Note: the PDK is modified. The flow below ran on ASAP7 with modified .lib files, in which the cells' delays, pin capacitances and power were randomly rescaled. The results are therefore not those of the original ASAP7. The other PDK files (.lef, .gds, wire RC) are unchanged.

[config.mk]
export PLATFORM = asap7
export DESIGN_NAME = bram_port_arbiter
export DESIGN_NICKNAME = d
export VERILOG_FILES = /design/src/rtl/bram_port_arbiter.sv
export SDC_FILE = /design/constraint.sdc
export NUM_CORES = 1
export LEC_CHECK = 0
export ABC_AREA = 1
export BUFFER_PORTS_ARGS = -buffer_cell BUFx2_ASAP7_75t_R
export CAP_MARGIN = 20
export CORE_MARGIN = 1
export CORE_UTILIZATION = 45
export CORNER = TC
export CTS_CLUSTER_DIAMETER = 10
export DETAILED_ROUTE_END_ITERATION = 6
export GPL_TIMING_DRIVEN = 0
export PLACE_DENSITY_LB_ADDON = 0.05
export SLEW_MARGIN = 20
export SYNTH_ARGS = -nofsm -noshare
export SYNTH_HDL_FRONTEND = slang
export SYNTH_SLANG_ARGS = --single-unit
export TC_NLDM_LIB_FILES = /design/modified/asap7sc7p5t_AO_RVT_TT_nldm_211120.lib /design/modified/asap7sc7p5t_INVBUF_RVT_TT_nldm_220122.lib /design/modified/asap7sc7p5t_OA_RVT_TT_nldm_211120.lib /design/modified/asap7sc7p5t_SIMPLE_RVT_TT_nldm_211120.lib /design/modified/asap7sc7p5t_SEQ_RVT_TT_nldm_220123.lib
export TNS_END_PERCENT = 20
[constraint.sdc]
# times in ps, capacitances in fF
create_clock -name clk -period 200 [get_ports clk]
set_input_delay 30 -clock clk [delete_from_list [all_inputs] [get_ports clk]]
set_output_delay 30 -clock clk [all_outputs]
set_load 2 [all_outputs]
[src/rtl/bram_port_arbiter.sv]
// bram_port_arbiter: two-requester round-robin front end for one BRAM port.
// The winner is registered onto the port the cycle after acceptance. A
// {vld,id} shift register tracks reads so that bram_dout can be steered back
// to the requester that issued the read.
module bram_port_arbiter #(
  parameter int ADDR_W   = 10,
  parameter int DATA_W   = 8,
  parameter int READ_LAT = 2
) (
  input  logic              clk,
  input  logic              rst,
  input  logic              req0_valid,
  output logic              req0_ready,
  input  logic [ADDR_W-1:0] req0_addr,
  input  logic [DATA_W-1:0] req0_wdata,
  input  logic              req0_we,
  output logic              rsp0_valid,
  output logic [DATA_W-1:0] rsp0_data,
  input  logic              req1_valid,
  output logic              req1_ready,
  input  logic [ADDR_W-1:0] req1_addr,
  input  logic [DATA_W-1:0] req1_wdata,
  input  logic              req1_we,
  output logic              rsp1_valid,
  output logic [DATA_W-1:0] rsp1_data,
  output logic              bram_en,
  output logic              bram_we,
  output logic [ADDR_W-1:0] bram_addr,
  output logic [DATA_W-1:0] bram_din,
  input  logic [DATA_W-1:0] bram_dout
);

  localparam int NREQ = 2;

  typedef struct packed {
    logic              we;
    logic [ADDR_W-1:0] addr;
    logic [DATA_W-1:0] wdata;
  } req_t;

  logic [NREQ-1:0]     req_vld, req_rdy, rsp_vld;
  req_t [NREQ-1:0]     req;
  req_t                sel;
  logic                last_grant, gnt_vld, gnt_id, hs;
  logic [READ_LAT:0]   vld_pipe, id_pipe;

  assign req_vld = {req1_valid, req0_valid};
  assign req[0]  = '{we: req0_we, addr: req0_addr, wdata: req0_wdata};
  assign req[1]  = '{we: req1_we, addr: req1_addr, wdata: req1_wdata};

  // Round-robin pick: a lone requester wins; on contention the one that did not win last.
  always_comb begin
    gnt_vld = |req_vld;
    gnt_id  = req_vld[1];
    if (&req_vld) gnt_id = ~last_grant;
  end

  // The winner is always ready, so a grant outside reset is a handshake.
  assign hs  = gnt_vld & ~rst;
  assign sel = req[gnt_id];

  for (genvar n = 0; n < NREQ; n++) begin : g_req
    assign req_rdy[n] = hs && (gnt_id == 1'(n));
    // Reset masks the tail so reads in flight at reset never report.
    assign rsp_vld[n] = vld_pipe[READ_LAT] && (id_pipe[READ_LAT] == 1'(n)) && !rst;
  end

  assign req0_ready = req_rdy[0];
  assign req1_ready = req_rdy[1];
  assign rsp0_valid = rsp_vld[0];
  assign rsp1_valid = rsp_vld[1];
  assign rsp0_data  = rsp_vld[0] ? bram_dout : '0;
  assign rsp1_data  = rsp_vld[1] ? bram_dout : '0;

  // Request stage: register the accepted request onto the BRAM port and remember the winner.
  always_ff @(posedge clk) begin
    if (rst) begin
      last_grant <= 1'b1;
      bram_en    <= 1'b0;
      bram_we    <= 1'b0;
      bram_addr  <= '0;
      bram_din   <= '0;
    end else begin
      bram_en <= hs;
      bram_we <= hs & sel.we;
      if (hs) begin
        bram_addr  <= sel.addr;
        bram_din   <= sel.wdata;
        last_grant <= gnt_id;
      end
    end
  end

  // Read tracking: stage 0 lines up with the port cycle, the last stage with bram_dout.
  always_ff @(posedge clk) begin
    if (rst) begin
      vld_pipe <= '0;
      id_pipe  <= '0;
    end else begin
      vld_pipe <= {vld_pipe[READ_LAT-1:0], hs & ~sel.we};
      id_pipe  <= {id_pipe[READ_LAT-1:0], gnt_id};
    end
  end

endmodule

[asap7_excerpts/config.mk]
# Excerpt of asap7/config.mk
# The design's config.mk overrides what is set with ?=.
export DONT_USE_CELLS          = *x1p*_ASAP7* *xp*_ASAP7*
export DONT_USE_CELLS          += SDF* ICG*
export IO_PLACER_H             ?= M4
export IO_PLACER_V             ?= M5
export PLACE_DENSITY ?= 0.60
export MIN_ROUTING_LAYER       ?= M2
export MIN_CLK_ROUTING_LAYER   ?= M4
export MAX_ROUTING_LAYER       ?= M7
[asap7_excerpts/tech.lef]
# Excerpt of asap7/lef/asap7_tech_1x_201209.lef
LAYER M1
  TYPE ROUTING ;
  DIRECTION VERTICAL ;
  PITCH 0.036 ;
  WIDTH 0.018 ;
END M1
LAYER M2
  TYPE ROUTING ;
  DIRECTION HORIZONTAL ;
  WIDTH 0.018 ;
  PITCH 0.045 0.036 ;
END M2
LAYER M3
  TYPE ROUTING ;
  DIRECTION VERTICAL ;
  PITCH 0.036 ;
  WIDTH 0.018 ;
END M3
LAYER M4
  TYPE ROUTING ;
  DIRECTION HORIZONTAL ;
  PITCH 0.048 ;
  WIDTH 0.024 ;
END M4
LAYER M5
  TYPE ROUTING ;
  DIRECTION VERTICAL ;
  PITCH 0.048 ;
  WIDTH 0.024 ;
END M5
LAYER M6
  TYPE ROUTING ;
  DIRECTION HORIZONTAL ;
  PITCH 0.064 ;
  WIDTH 0.032 ;
END M6
LAYER M7
  TYPE ROUTING ;
  DIRECTION VERTICAL ;
  PITCH 0.064 ;
  WIDTH 0.032 ;
  TYPE ROUTING ;
  DIRECTION VERTICAL ;
END M7
# Excerpt of asap7/lef/asap7sc7p5t_28_R_1x_220121a.lef
SITE asap7sc7p5t
  CLASS CORE ;
  SIZE 0.054 BY 0.270 ;
END asap7sc7p5t
[asap7_excerpts/setRC.tcl]
# Excerpt of asap7/setRC.tcl
# kohm/um and fF/um, for estimates until the routed wires are extracted.
set_layer_rc -layer M2 -resistance 4.62311E-02 -capacitance 1.84542E-01
set_layer_rc -layer M3 -resistance 3.63251E-02 -capacitance 1.53955E-01
set_layer_rc -layer M4 -resistance 2.03083E-02 -capacitance 1.89434E-01
set_layer_rc -layer M5 -resistance 1.93005E-02 -capacitance 1.71593E-01
set_layer_rc -layer M6 -resistance 1.18619E-02 -capacitance 1.76146E-01
set_layer_rc -layer M7 -resistance 1.25311E-02 -capacitance 1.47030E-01
set_wire_rc -signal -resistance 3.23151E-02 -capacitance 1.73323E-01
set_wire_rc -clock -resistance 5.13971E-02 -capacitance 1.44549E-01
[asap7_excerpts/modified/cells.lib]
/* modified .lib: these are not the original PDK's values */
/* An excerpt, not the whole library; the values are the modified ones that the flow read. Cells:
   for some kinds of gate, the type with the most instances after synthesis of the first run. Some
   cells of the worst setup path after layout of the first run are included. Some of that path's
   arcs have their delay table, with only the index points near the path's slews and loads. Further
   tables are examples, with their first few index points only. All files have the units and
   conditions of the first. Other cells, attributes and tables are omitted. */
/* /design/modified/asap7sc7p5t_AO_RVT_TT_nldm_211120.lib (modified) */
library (asap7sc7p5t_AO_RVT_TT_nldm_211120) {
  delay_model : table_lookup;
  capacitive_load_unit (1,ff);
  leakage_power_unit : "1pW";
  time_unit : "1ps";
  voltage_unit : "1V";
  nom_voltage : 0.7;
  lu_table_template (delay_template_7x7_x1) {
    variable_1 : input_net_transition;
    variable_2 : total_output_net_capacitance;
  }
  power_lut_template (power_template_7x7_x1) {
    variable_1 : input_transition_time;
    variable_2 : total_output_net_capacitance;
  }
  cell (AOI211x1_ASAP7_75t_R) {
    area : 0.17496;
    pin (Y) {
      direction : output;
      function : "(!A1 * !B * !C) + (!A2 * !B * !C)";
      max_capacitance : 46.08;
      timing () {
        related_pin : "A1";
        timing_sense : negative_unate;
        timing_type : combinational;
        cell_fall (delay_template_7x7_x1) {
          index_1 ("5, 10, 20");
          index_2 ("0.72, 1.44, 2.88");
          values ( \
            "10.4635, 13.5764, 19.6725", \
            "11.3057, 14.4371, 20.5475", \
            "13.0139, 16.1521, 22.2895" \
          );
        }
      }
    }
    pin (A1) {
      direction : input;
      capacitance : 0.616014;
      rise_capacitance : 0.610021;
      fall_capacitance : 0.616014;
    }
    pin (A2) {
      direction : input;
      capacitance : 0.678794;
      rise_capacitance : 0.666956;
      fall_capacitance : 0.678794;
    }
    pin (B) {
      direction : input;
      capacitance : 0.660504;
      rise_capacitance : 0.650222;
      fall_capacitance : 0.660504;
    }
    pin (C) {
      direction : input;
      capacitance : 0.723143;
      rise_capacitance : 0.723143;
      fall_capacitance : 0.722633;
    }
  }
  cell (AOI21x1_ASAP7_75t_R) {
    area : 0.11664;
    leakage_power () {
      value : 58.4011;
    }
    pin (Y) {
      direction : output;
      function : "(!A1 * !B) + (!A2 * !B)";
      max_capacitance : 23.04;
      internal_power () {
        related_pin : "B";
        when : "(!A1 * !A2)";
        rise_power (power_template_7x7_x1) {
          index_1 ("5, 10, 20");
          index_2 ("0.36, 0.72, 1.44");
          values ( \
            "0.311998, 0.316853, 0.322777", \
            "0.304932, 0.31097, 0.316432", \
            "0.30461, 0.304534, 0.30643" \
          );
        }
      }
    }
    pin (A1) {
      direction : input;
      capacitance : 0.83439;
      rise_capacitance : 0.824122;
      fall_capacitance : 0.83439;
    }
    pin (A2) {
      direction : input;
      capacitance : 0.722467;
      rise_capacitance : 0.722467;
      fall_capacitance : 0.721849;
    }
    pin (B) {
      direction : input;
      capacitance : 0.850778;
      rise_capacitance : 0.850778;
      fall_capacitance : 0.8493;
    }
  }
}
/* /design/modified/asap7sc7p5t_INVBUF_RVT_TT_nldm_220122.lib (modified) */
library (asap7sc7p5t_INVBUF_RVT_TT_nldm_211120) {
  lu_table_template (delay_template_7x7_x1) {
    variable_1 : input_net_transition;
    variable_2 : total_output_net_capacitance;
  }
  cell (BUFx2_ASAP7_75t_R) {
    area : 0.0729;
    leakage_power () {
      value : 66.8487;
    }
    pin (Y) {
      direction : output;
      function : "A";
      max_capacitance : 92.16;
    }
    pin (A) {
      direction : input;
      capacitance : 0.507565;
      rise_capacitance : 0.507565;
      fall_capacitance : 0.507518;
    }
  }
  cell (BUFx6f_ASAP7_75t_R) {
    area : 0.1458;
    pin (Y) {
      direction : output;
      function : "A";
      max_capacitance : 184.32;
      timing () {
        related_pin : "A";
        timing_sense : positive_unate;
        timing_type : combinational;
        cell_fall (delay_template_7x7_x1) {
          index_1 ("20, 40");
          index_2 ("5.76, 11.52");
          values ( \
            "18.3135, 21.2524", \
            "23.0898, 26.1308" \
          );
        }
      }
    }
    pin (A) {
      direction : input;
      capacitance : 1.14273;
      rise_capacitance : 1.14161;
      fall_capacitance : 1.14273;
    }
  }
  cell (INVx1_ASAP7_75t_R) {
    area : 0.04374;
    leakage_power () {
      value : 38.3691;
    }
    pin (Y) {
      direction : output;
      function : "!A";
      max_capacitance : 46.08;
    }
    pin (A) {
      direction : input;
      capacitance : 0.551736;
      rise_capacitance : 0.551736;
      fall_capacitance : 0.551486;
    }
  }
  cell (INVx2_ASAP7_75t_R) {
    area : 0.05832;
    pin (Y) {
      direction : output;
      function : "!A";
      max_capacitance : 92.16;
      timing () {
        related_pin : "A";
        timing_sense : negative_unate;
        timing_type : combinational;
        cell_rise (delay_template_7x7_x1) {
          index_1 ("20, 40, 80");
          index_2 ("1.44, 2.88");
          values ( \
            "10.8493, 14.5228", \
            "14.5715, 19.6818", \
            "19.6244, 26.6977" \
          );
        }
      }
    }
    pin (A) {
      direction : input;
      capacitance : 1.0616;
      rise_capacitance : 1.0616;
      fall_capacitance : 1.06053;
    }
  }
}
/* /design/modified/asap7sc7p5t_OA_RVT_TT_nldm_211120.lib (modified) */
library (asap7sc7p5t_OA_RVT_TT_nldm_211120) {
  lu_table_template (delay_template_7x7_x1) {
    variable_1 : input_net_transition;
    variable_2 : total_output_net_capacitance;
  }
  cell (OAI21x1_ASAP7_75t_R) {
    area : 0.11664;
    leakage_power () {
      value : 120.473;
    }
    pin (Y) {
      direction : output;
      function : "(!A1 * !A2) + (!B)";
      max_capacitance : 46.08;
      timing () {
        related_pin : "A1";
        timing_sense : negative_unate;
        timing_type : combinational;
        cell_rise (delay_template_7x7_x1) {
          index_1 ("5, 10, 20");
          index_2 ("0.72, 1.44");
          values ( \
            "7.7487, 9.88605", \
            "8.88645, 11.0452", \
            "11.2464, 13.5173" \
          );
        }
      }
    }
    pin (A1) {
      direction : input;
      capacitance : 1.00116;
      rise_capacitance : 1.00116;
      fall_capacitance : 0.987345;
    }
    pin (A2) {
      direction : input;
      capacitance : 0.857247;
      rise_capacitance : 0.857247;
      fall_capacitance : 0.85718;
    }
    pin (B) {
      direction : input;
      capacitance : 1.12562;
      rise_capacitance : 1.1237;
      fall_capacitance : 1.12562;
    }
  }
}
/* /design/modified/asap7sc7p5t_SIMPLE_RVT_TT_nldm_211120.lib (modified) */
library (asap7sc7p5t_SIMPLE_RVT_TT_nldm_211120) {
  lu_table_template (delay_template_7x7_x1) {
    variable_1 : input_net_transition;
    variable_2 : total_output_net_capacitance;
  }
  power_lut_template (power_template_7x7_x1) {
    variable_1 : input_transition_time;
    variable_2 : total_output_net_capacitance;
  }
  cell (NAND2x1_ASAP7_75t_R) {
    area : 0.08748;
    leakage_power () {
      value : 42.8807;
    }
    pin (Y) {
      direction : output;
      function : "(!A) + (!B)";
      max_capacitance : 46.08;
      timing () {
        related_pin : "A";
        timing_sense : negative_unate;
        timing_type : combinational;
        cell_rise (delay_template_7x7_x1) {
          index_1 ("5, 10, 20");
          index_2 ("0.72, 1.44, 2.88");
          values ( \
            "12.6601, 16.2764, 23.3298", \
            "14.7528, 18.4879, 25.5178", \
            "19.2159, 22.8805, 29.9975" \
          );
        }
      }
    }
    pin (A) {
      direction : input;
      capacitance : 1.00999;
      rise_capacitance : 1.00999;
      fall_capacitance : 0.97305;
    }
    pin (B) {
      direction : input;
      capacitance : 1.01014;
      rise_capacitance : 1.00862;
      fall_capacitance : 1.01014;
    }
  }
  cell (NOR2x1_ASAP7_75t_R) {
    area : 0.08748;
    leakage_power () {
      value : 54.1614;
    }
    pin (Y) {
      direction : output;
      function : "(!A * !B)";
      max_capacitance : 46.08;
      timing () {
        related_pin : "A";
        timing_sense : negative_unate;
        timing_type : combinational;
        cell_rise (delay_template_7x7_x1) {
          index_1 ("5, 10");
          index_2 ("0.72, 1.44");
          values ( \
            "8.83134, 11.501", \
            "10.2621, 12.9529" \
          );
        }
      }
      internal_power () {
        related_pin : "B";
        rise_power (power_template_7x7_x1) {
          index_1 ("5, 10, 20");
          index_2 ("0.72, 1.44, 2.88");
          values ( \
            "0.234923, 0.239528, 0.242836", \
            "0.227475, 0.23456, 0.236525", \
            "0.222362, 0.226136, 0.230331" \
          );
        }
      }
    }
    pin (A) {
      direction : input;
      capacitance : 0.851156;
      rise_capacitance : 0.819182;
      fall_capacitance : 0.851156;
    }
    pin (B) {
      direction : input;
      capacitance : 0.864603;
      rise_capacitance : 0.864603;
      fall_capacitance : 0.862503;
    }
  }
  cell (OR3x1_ASAP7_75t_R) {
    area : 0.08748;
    leakage_power () {
      value : 71.1263;
    }
    pin (Y) {
      direction : output;
      function : "(A) + (B) + (C)";
      max_capacitance : 46.08;
      timing () {
        related_pin : "A";
        timing_sense : positive_unate;
        timing_type : combinational;
        cell_rise (delay_template_7x7_x1) {
          index_1 ("5, 10");
          index_2 ("0.72, 1.44");
          values ( \
            "10.2446, 12.601", \
            "11.5349, 13.8869" \
          );
        }
      }
    }
    pin (A) {
      direction : input;
      capacitance : 0.431802;
      rise_capacitance : 0.431802;
      fall_capacitance : 0.430271;
    }
    pin (B) {
      direction : input;
      capacitance : 0.403735;
      rise_capacitance : 0.395472;
      fall_capacitance : 0.403735;
    }
    pin (C) {
      direction : input;
      capacitance : 0.403944;
      rise_capacitance : 0.39491;
      fall_capacitance : 0.403944;
    }
  }
}
/* /design/modified/asap7sc7p5t_SEQ_RVT_TT_nldm_220123.lib (modified) */
library (asap7sc7p5t_SEQ_RVT_TT_nldm_220123) {
  lu_table_template (delay_template_7x7) {
    variable_1 : input_net_transition;
    variable_2 : total_output_net_capacitance;
  }
  power_lut_template (passive_power_template_7x1) {
    variable_1 : input_transition_time;
  }
  cell (DFFHQNx1_ASAP7_75t_R) {
    area : 0.2916;
    leakage_power () {
      value : 133.247;
    }
    pin (QN) {
      direction : output;
      function : "IQN";
      max_capacitance : 46.08;
      timing () {
        related_pin : "CLK";
        timing_sense : non_unate;
        timing_type : rising_edge;
        cell_fall (delay_template_7x7) {
          index_1 ("20, 40");
          index_2 ("1.44, 2.88, 5.76");
          values ( \
            "47.2935, 54.3612, 64.9265", \
            "52.0786, 59.1448, 69.7119" \
          );
        }
      }
    }
    pin (CLK) {
      direction : input;
      capacitance : 0.41302;
      rise_capacitance : 0.412786;
      fall_capacitance : 0.41302;
      internal_power () {
        when : "(!D * !QN)";
        fall_power (passive_power_template_7x1) {
          index_1 ("5, 10, 20");
          values ( \
            "0.946831, 0.941168, 0.931435" \
          );
        }
      }
    }
    pin (D) {
      direction : input;
      capacitance : 0.486175;
      rise_capacitance : 0.486175;
      fall_capacitance : 0.483464;
    }
    ff (IQN,IQNN) {
      clocked_on : "CLK";
      next_state : "!D";
    }
  }
}
The following results are with the modified .lib, not the original.
# --- Cells and area after synthesis of the first run, for the excerpt's cell types ---
synth_cell_usage:
  columns: ["lib_cell", "count", "total_area_um2"]
  rows:
  - ["AOI21x1", 50, 5.832]
  - ["INVx1", 37, 1.618]
  - ["DFFHQNx1", 27, 7.873]
  - ["NOR2x1", 27, 2.362]
  - ["NAND2x1", 15, 1.312]
  - ["BUFx2", 6, 0.437]
  - ["BUFx6f", 4, 0.583]
  - ["OAI21x1", 4, 0.467]
  - ["OR3x1", 4, 0.350]
  - ["AOI211x1", 3, 0.525]
  - ["INVx2", 3, 0.175]
  - ["types not in the excerpt (7)", 9, 1.341]
  - ["total", 189, 22.876]

# --- Slew, load and delay along the final worst setup path of the first run ---
# Loads are pin plus wire capacitance. Wire resistance can move a delay away from a plain table lookup.
layout_launch:
  path_type: "reg2out"
  launch_clock_arrival_ps: 38.5
layout_path_arcs:
  columns: ["lib_cell", "pins", "edge_in_out", "wire_delay_in_ps", "input_slew_ps", "output_load_fF", "cell_delay_ps"]
  rows:
  - ["DFFHQNx1", "CLK -> QN", "rise -> fall", 0.0, 32.3, 1.90, 52.4]
  - ["INVx2", "A -> Y", "fall -> rise", 0.1, 24.5, 2.12, 13.5]
  - ["AOI211x1", "A1 -> Y", "rise -> fall", 0.2, 15.5, 2.19, 18.5]
  - ["BUFx6f", "A -> Y", "fall -> fall", 0.3, 28.3, 9.35, 21.3]
  - ["BUFx4f", "A -> Y", "fall -> fall", 2.3, 15.1, 2.14, 15.9]
layout_path_end:
  arrival_time_ps: 163.2
  t_required_ps: 170.0
  slack_ps: 6.8

The following results are with the modified .lib, not the original.
==> results_dict.tcl, run 1 <==
set metrics [dict create \
    die_h_um 9.13 \
    hold_violations 0 \
    core-area_um2 49.7 \
    critical_path_arrival_ps 163 \
    maxSlewHeadroom_pct 85.9 \
    final_layout_size_suffix_gt1_share_pct 43.9 \
    root_buffer "BUFx2" \
    synth_fp_nets 239 \
    synth.top_cell.area_share_pct 34.4 \
    start_util_pct 46.1 \
    slowest_stage "DFFHQNx1" \
    startpoint_type "flop" \
    rsz0062_at_grt "yes" \
    path_buf_inv 3 \
    synth_comb_area_leader "compound AO/OA/AOI/OAI gates" \
    worst-r2r-setup-slack_ps 39 \
    min_from "req0_addr[3]" \
    p_leak_nw 15.4 \
    powerDensity_nw_per_um2 14900 \
    synth-seq-cells 27 \
    synth_compound_area_share_pct 31.5 \
    vias 1892 \
    die-area_um2 83.3 \
    max_cap_violations 0 \
    hpwl_um 393 \
    firstDrtPassIters 3 \
    grt_pass1_wl_um 782 \
    grt_remaining_overflow 0 \
    clk_latency_ps 39 \
    cp_cell_sequence "INVx2 > AOI211x1 > BUFx6f > BUFx4f" \
    drcViolationCount 0 \
    synthTopCellsByArea "DFFHQNx1 34%, AOI21x1 25%, NOR2x1 10%" \
    layout.nets 352 \
    crit_type "flop to primary output" \
    place_ws_ps 11.9 \
    end_kind "primary output" \
    hp-class "primary input to flop" \
    synth_xor_area_share_pct 0 \
    cts_tree "built" \
    period_needed_ps 193 \
    regToRegEndpoint "bram_din[5]" \
    synth_cells 189 \
    hold_path_depth 3 \
    cp.required_ps 170 \
    max-vdd-ir-drop_mv 3.52 \
    fin_ws_ps 6.75 \
    num_rows 26 \
    final_max_slew_viol_count 0 \
    drt_iter0_drc 25 \
    synth.distinct_cells 18 \
    seq_area_um2 7.87 \
    area_delta_synth_final_pct 43.1 \
    io_buffers 88 \
    vias_per_cell 5.36 \
    wire_per_inst_um 1.36 \
    yosys.area_share.simple_pct 18.7 \
    fin_setup_tns_ps 0 \
    whs_endpoint "bram_addr[3]" \
    synth.largest_area_cell "DFFHQNx1" \
    drt_wl_total_um 481 \
    r2r-start "last_grant" \
    globalRouteTotalUtil_pct 7.15 \
    mostFrequentLayoutCells "110 x BUFx2, 50 x AOI21x1, 36 x INVx1, 27 x NOR2x1, 27 x DFFHQNx1" \
    num_io_pins 90 \
    layout_commonest_cell "BUFx2" \
    period_share_pct 96.6 \
    cts_num_sinks 27 \
    cts_max_level 1 \
    die_x_um 9.13 \
    tightestPinTransition_ps 45.1 \
    avgSynthCellArea_um2 0.121 \
    r2r_cells 6 \
    antenna_left 0 \
    clk_pin_slew_ps 33 \
    setup_viol_count_final 0 \
    max_freq_mhz 5170 \
    insertedDiodeCount 0 \
    crit_fanout 10 \
    cpPeakStageDelay_ps 52 \
    multi_input_area_um2 11.5 \
    grt_start_max_net_pins 16 \
    synthAdderAreaFrac_pct 0 \
    crit_family "flip-flops" \
    final_core_utilization_pct 65.9 \
    finalClockSkew_ps 3.28 \
    synth_warnings 1 \
    gp_congestion 0.525 \
    status "finished clean" \
    seq_area_frac_synth_pct 34.4 \
    clk_path_buf_depth 2 \
    nFillCells 301 \
    syn_area_um2 22.9 \
    cts_made_buffers 3 \
    p_total_uw 488 \
    grt_pass1_vias 1856 \
]
registers in the layout (all words and copies together) (netlist names):
register,count
bram_addr,10
last_grant,1
vld_pipe,3
bram_en,1
id_pipe,3
bram_din,8
bram_we,1
tightest hold or removal path: stages:
cell     delay, ps
BUFx2           12
NAND2x1         13
AOI21x1          7
area by class of cell:
| type | instances | area share [%] |
|---|---|---|
| clock buffer | 4 | 1.29 |
| buffer | 12 | 4.45 |
| inverter | 41 | 5.79 |
| multi-input combinational | 108 | 35.1 |
| sequential | 27 | 24.0 |
| tap | 52 | 4.63 |
| timing repair buffer | 109 | 24.7 |
cell families (layout without fill, tap and decap cells):
| logic type | count (synthesis) | in the layout |
|---|---|---|
| compound gates | 60 | 60 |
| buf+inv | 54 | 166 |
| flops | 27 | 27 |
| simple gates | 48 | 48 |
report_power, final:
part | leakage (nW) | internal (mW) | switching, mW
Combinational | 11.7 | 0.0616 | 0.0471
Sequential | 3.51 | 0.282 | 0.00499
Clock | 0.251 | 0.0493 | 0.0436
Total | 15.4 | 0.392 | 0.0957
metrics by stage:
step | hold WS, ps | area, µm² | std cells
after floorplan | 31.9 | 22.9 | 189
after global placement | 40.8 | 30.8 | 329
after detailed placement | 40.7 | 30.8 | 329
after CTS | 0.0182 | 32.3 | 347
after global routing | 5.06 | 32.7 | 353
final | 6.38 | 32.7 | 353
layer usage:
layer | part of all wire (%) | vias up | global-route usage [%] | wire (µm)
M1 | - | 806 | - | -
M2 | 38 | 937 | 15.4 | 185
M3 | 43 | 108 | 12.5 | 207
M4 | 10 | 41 | 3.45 | 50
M5 | 7.7 | 0 | 4.00 | 37
M6 | 0 | 0 | 0 | 0
M7 | 0 | - | 0 | 0
worst max path at each step:
stage                     depth (start not counted)        from    endpoint  slack (ps)
after floorplan                                   3  last_grant  req1_ready          43
after global placement                            4  last_grant  req1_ready          13
after detailed placement                          4  last_grant  req1_ready          12
after CTS                                         4  last_grant  req1_ready        0.03
after global routing                              4  last_grant  req1_ready        -0.6
final                                             4  last_grant  req1_ready           7
cells in the mapped netlist, drive strengths merged:
library cell	n
OR2	1
OA21	1
NOR2	27
DFFHQN	27
AOI21	50
AOI211	3
OAI21	4
AOI22	2
INV	41
BUF	13
NAND2	15
NOR3	1
OR3	4
repair_timing:
| action | 4_1_cts | 5_1_grt |
|---|---|---|
| setup buffers | 4 | 0 |
| hold buffers | 10 | 7 |
| setup endpoints to repair | 11 | 15 |
| pin swaps | 1 | 1 |
| resized for setup | 1 | 8 |
| hold endpoints to repair | 10 | 7 |
(Power assumes the default switching activity.)
==> run 2, diff against run 1 <==
--- a/config.mk
+++ b/config.mk
@@ -6,7 +6,7 @@
 export NUM_CORES = 1
 export LEC_CHECK = 0
 export ABC_AREA = 1
-export BUFFER_PORTS_ARGS = -buffer_cell BUFx2_ASAP7_75t_R
+export BUFFER_PORTS_ARGS = -buffer_cell BUFx4_ASAP7_75t_R
 export CAP_MARGIN = 20
 export CORE_MARGIN = 1
 export CORE_UTILIZATION = 45
==> constraint.sdc (replaced) <==
# times in ps, capacitances in fF
create_clock -name clk -period 240 [get_ports clk]
set_input_delay 36 -clock clk [delete_from_list [all_inputs] [get_ports clk]]
set_output_delay 36 -clock clk [all_outputs]
set_load 2 [all_outputs]
The following results are with the modified .lib, not the original.
==> run 2 against run 1 <==
  * Critical path depth is the same
  * Design area grew 3.1%
  * Non-clock buffer count shrank 19
  * Largest power group unchanged
  * Die area is the same
  * Count of clock-buffer cells in the layout shrank 1
  * Flip-flop and latch count is the same
  * Final cell count shrank 5.4%
  * Power shrank 18%
  * First-iteration DRC count shrank 24%
  * Via count shrank 3.6%
  * Largest cell class unchanged
  * Sequential share of layout area shrank 0.73 points
==> results_dict.tcl, run 2 (synthesis results as in run 1) <==
set metrics [dict create \
    r2r-start "last_grant" \
    clk_pin_slew_ps 35 \
    layout.nets 333 \
    gp_congestion 0.522 \
    end_kind "primary output" \
    area_delta_synth_final_pct 47.6 \
    top_regs "bram_addr: 10 flops, bram_din: 8 flops" \
    clk_path_buf_depth 2 \
    period_needed_ps 224 \
    seq_area_um2 7.87 \
    dpl.cell_count 329 \
    regMostFlops "bram_addr" \
    hpwl_um 406 \
    period_share_pct 93.3 \
    max_freq_mhz 4470 \
    hold_path_depth 2 \
    cp.required_ps 204 \
    multi_input_area_um2 11.5 \
    crit_type "flop to primary output" \
    grt_remaining_overflow 0 \
    powerDensity_nw_per_um2 11800 \
    cts_tree "built" \
    r2r_cells 6 \
    drt_iter0_drc 19 \
    largest_reg_flops 10 \
    hold_violations 0 \
    cp-startpoint "last_grant" \
    maxSlewHeadroom_pct 82.9 \
    instances_no_fill 334 \
    fin_ws_ps 16.0 \
    mostFrequentLayoutCells "88 x BUFx4, 50 x AOI21x1, 37 x INVx1, 27 x NOR2x1, 27 x DFFHQNx1" \
    hold_buffers 0 \
    drt_wl_total_um 482 \
    p_leak_nw 17.4 \
    share_comb_of_total_power_pct 25.3 \
    critical_path_arrival_ps 188 \
    core-area_um2 49.7 \
    io_buffers 88 \
    post_cts_resized 0 \
    crit_fanout 10 \
    layout_commonest_cell "BUFx4" \
    grt_pass1_vias 1884 \
    fin_setup_tns_ps 0 \
    startpoint_type "flop" \
    wire_per_inst_um 1.44 \
    num_io_pins 90 \
    internal_power_uw 318 \
    finalClockSkew_ps 2.52 \
    max-vdd-ir-drop_mv 2.94 \
    hp-class "primary input to flop" \
    clk_latency_ps 38 \
    antenna_left 0 \
    cts_num_sinks 27 \
    root_buffer "BUFx2" \
    place_ws_ps 41.3 \
    cts_max_level 1 \
    setup_viol_count_final 0 \
    p_sw_share_pct 20.3 \
    insertedDiodeCount 0 \
    power_frac_seq_pct 59.8 \
    rsz0062_at_grt "no" \
    status "finished clean" \
    net-switching-power_uw 80.9 \
    vias_per_cell 5.46 \
    grt_pass1_wl_um 810 \
    die_x_um 9.13 \
    die-area_um2 83.3 \
    vias 1824 \
    die_h_um 9.13 \
    num_rows 26 \
    cts_made_buffers 3 \
    final_max_slew_viol_count 0 \
    nFillCells 302 \
    final_layout_size_suffix_gt1_share_pct 39.7 \
    max_cap_violations 0 \
    firstDrtPassIters 3 \
    globalRouteTotalUtil_pct 7.36 \
    start_util_pct 46.1 \
    grt_start_max_net_pins 17 \
    holdWs_ps 3.39 \
    min_from "req0_valid" \
    drcViolationCount 0 \
    tightestPinTransition_ps 54.6 \
    clkPwrFrac_pct 14.9 \
]
## run 2: final timing paths
path / end / slack [ps]
max reg2reg: bram_addr[8] / 91
min: id_pipe[0] / 3
max: req1_ready / 16
min reg2reg: vld_pipe[1] / 39
## run 2: layer usage
layer / GRT usage (%) / vias up / wire length [µm]
M6: 0 / 0 / 0
M3: 13.0 / 113 / 200
M1: - / 768 / -
M4: 3.50 / 42 / 51
M2: 16.1 / 901 / 194
M5: 3.65 / 0 / 35
M7: 0 / - / 0
## run 2: power groups by stage
stage | combinational [mW] | clock (mW) | sequential, mW
finish | 0.101 | 0.0592 | 0.238
global route | 0.105 | 0.0634 | 0.239
CTS | 0.102 | 0.0606 | 0.239
detailed placement | 0.101 | 0 | 0.249
global placement | 0.100 | 0 | 0.248
floorplan | 0.0509 | 0 | 0.248
## run 2: final cells by class
| class | count | area share [%] |
|---|---|---|
| multi-input cells | 108 | 34.0 |
| repair buffers | 89 | 26.9 |
| flip-flops and latches | 27 | 23.3 |
| inverters | 41 | 5.57 |
| plain buffers | 13 | 4.84 |
| well taps | 52 | 4.49 |
| clock buffers | 3 | 0.648 |
| clock inverters | 1 | 0.259 |
## run 2: critical path: stages (launching register included)
cell      delay [ps]
DFFHQNx1          49
INVx1             18
AOI211x1          31
BUFx6f            27
BUFx4             22
## run 2: timing repair
item / 4_1_cts / 5_1_grt
setup endpoints to repair: 1 / 0
endpoints found under the hold margin: 0 / 0
setup buffers: 1 / 0
## run 2: metrics by stage
| stage | power, mW | util [%] | cell area (µm²) |
|---|---|---|---|
| finish | 0.399 | 68.0 | 33.8 |
| floorplan | 0.299 | - | 22.9 |
| global route | 0.408 | 68.0 | 33.8 |
| CTS | 0.401 | 68.0 | 33.8 |
| global placement | 0.349 | 67.2 | 33.4 |
| detailed placement | 0.349 | 67.2 | 33.4 |
==> run 3, diff against run 2 <==
--- a/config.mk
+++ b/config.mk
@@ -6,8 +6,9 @@
 export NUM_CORES = 1
 export LEC_CHECK = 0
 export ABC_AREA = 1
-export BUFFER_PORTS_ARGS = -buffer_cell BUFx4_ASAP7_75t_R
+export BUFFER_PORTS_ARGS = -buffer_cell BUFx2_ASAP7_75t_R
 export CAP_MARGIN = 20
+export CORE_ASPECT_RATIO = 1.1
 export CORE_MARGIN = 1
 export CORE_UTILIZATION = 45
 export CORNER = TC
The following results are with the modified .lib, not the original.
==> run 3 against run 2 <==
  * Sequential share of layout area up 1.9 points
  * Utilization down 4.5 points
  * Setup slack better by 3.9 ps
  * Hold slack better by 0.24 ps
  * Via count down 0.99%
  * Power down 4.4%
  * Clock skew up 1.7 ps
  * First-iteration DRC count up 37%
  * Combinational power down 17%
  * Die area about the same
  * Sequential power about the same
==> results_dict.tcl, run 3 (synthesis results as in run 1) <==
set metrics [dict create \
    hpwl_um 400 \
    hold_violations 0 \
    finalClockSkew_ps 4.22 \
    period_share_pct 91.7 \
    startpoint_type "flop" \
    cp_cell_sequence "INVx1 > AOI211x1 > BUFx6f > BUFx2" \
    num_rows 27 \
    crit_family "buffers and inverters" \
    drt_iter0_drc 26 \
    clk_latency_ps 39 \
    cts_max_level 1 \
    slowest_stage "DFFHQNx1" \
    cpPeakStageDelay_ps 50 \
    cts_tree "built" \
    max-vdd-ir-drop_mv 3.22 \
    instances_no_fill 336 \
    vias_per_cell 5.38 \
    max_cap_violations 0 \
    maxSlewHeadroom_pct 82.7 \
    top_regs "bram_addr: 10 flops, bram_din: 8 flops" \
    mostFrequentLayoutCells "97 x BUFx2, 50 x AOI21x1, 37 x INVx1, 27 x NOR2x1, 27 x DFFHQNx1" \
    crit_fanout 10 \
    p_leak_nw 14.6 \
    area_delta_synth_final_pct 36.6 \
    grt_pass1_wl_um 774 \
    holdWs_ps 3.63 \
    final_area_um2 31.3 \
    clk_pin_slew_ps 35 \
    place_ws_ps 47.3 \
    placed_cell_area_um2 30.9 \
    largest_reg_flops 10 \
    cp.required_ps 204 \
    insertedDiodeCount 0 \
    post_cts_resized 0 \
    die-area_um2 83.4 \
    core-area_um2 49.2 \
    cts_setup_buffers 1 \
    cts_num_sinks 27 \
    drt_wl_total_um 473 \
    tightestPinTransition_ps 55.3 \
    end_kind "primary output" \
    grt_start_max_net_pins 17 \
    vias 1806 \
    wire_per_inst_um 1.41 \
    hp-class "primary input to flop" \
    setup_viol_count_final 0 \
    gp_congestion 0.529 \
    path_buf_inv 3 \
    max_freq_mhz 4550 \
    layout.nets 333 \
    firstDrtPassIters 3 \
    antenna_left 0 \
    globalRouteTotalUtil_pct 7.31 \
    critical_path_arrival_ps 184 \
    hold_buffers 0 \
    period_needed_ps 220 \
    die_h_um 9.48 \
    io_buffers 88 \
    final_layout_size_suffix_gt1_share_pct 39.7 \
    dpl.cell_count 331 \
    status "finished clean" \
    die_x_um 8.80 \
    final_max_slew_viol_count 0 \
    crit_type "flop to primary output" \
    fin_setup_tns_ps 0 \
    layout_commonest_cell "BUFx2" \
    num_io_pins 90 \
    rsz0062_at_grt "no" \
    clk_path_buf_depth 2 \
    fin_ws_ps 20.0 \
    final_core_utilization_pct 63.5 \
    cts_made_buffers 3 \
    powerDensity_nw_per_um2 12200 \
    grt_remaining_overflow 0 \
    p_total_uw 381 \
    regMostFlops "bram_addr" \
    drcViolationCount 0 \
    grt_pass1_vias 1862 \
    start_util_pct 46.5 \
    root_buffer "BUFx2" \
]
run 3: final timing paths:
check | slack, ps | cells after the start | start | end
max reg2reg | 91 | 6 | last_grant | bram_addr[7]
min | 4 | 3 | req1_addr[3] | bram_addr[3]
min reg2reg | 37 | 1 | vld_pipe[1] | vld_pipe[2]
max | 20 | 4 | last_grant | req1_ready
run 3: power breakdown:
| group | switching (mW) | internal, mW |
|---|---|---|
| sequential | 0.00407 | 0.235 |
| clock | 0.0378 | 0.0204 |
| combinational | 0.0379 | 0.0462 |
run 3: cell type report:
type | instances | area (µm²)
timing repair buffer | 89 | 6.50
tap | 54 | 1.57
buffer | 13 | 1.63
sequential | 27 | 7.87
clock inverter | 1 | 0.0875
inverter | 41 | 1.88
multi-input combinational | 108 | 11.5
fill | 310 | 17.9
clock buffer | 3 | 0.219
run 3: worst reg2reg max path: stages, from the launching register on:
cell      delay, ps
DFFHQNx1         50
BUFx3            20
AOI211x1         13
BUFx6f           19
BUFx12f          17
NAND2x1          13
AOI21x1           8
run 3: metal layers:
| layer | wire length (µm) | vias up | track usage [%] |
|---|---|---|---|
| M7 | 0 | - | 0 |
| M6 | 0 | 0 | 0 |
| M5 | 35 | 0 | 3.68 |
| M4 | 46 | 52 | 3.28 |
| M3 | 214 | 107 | 14.3 |
| M2 | 177 | 879 | 14.5 |
| M1 | - | 768 | - |
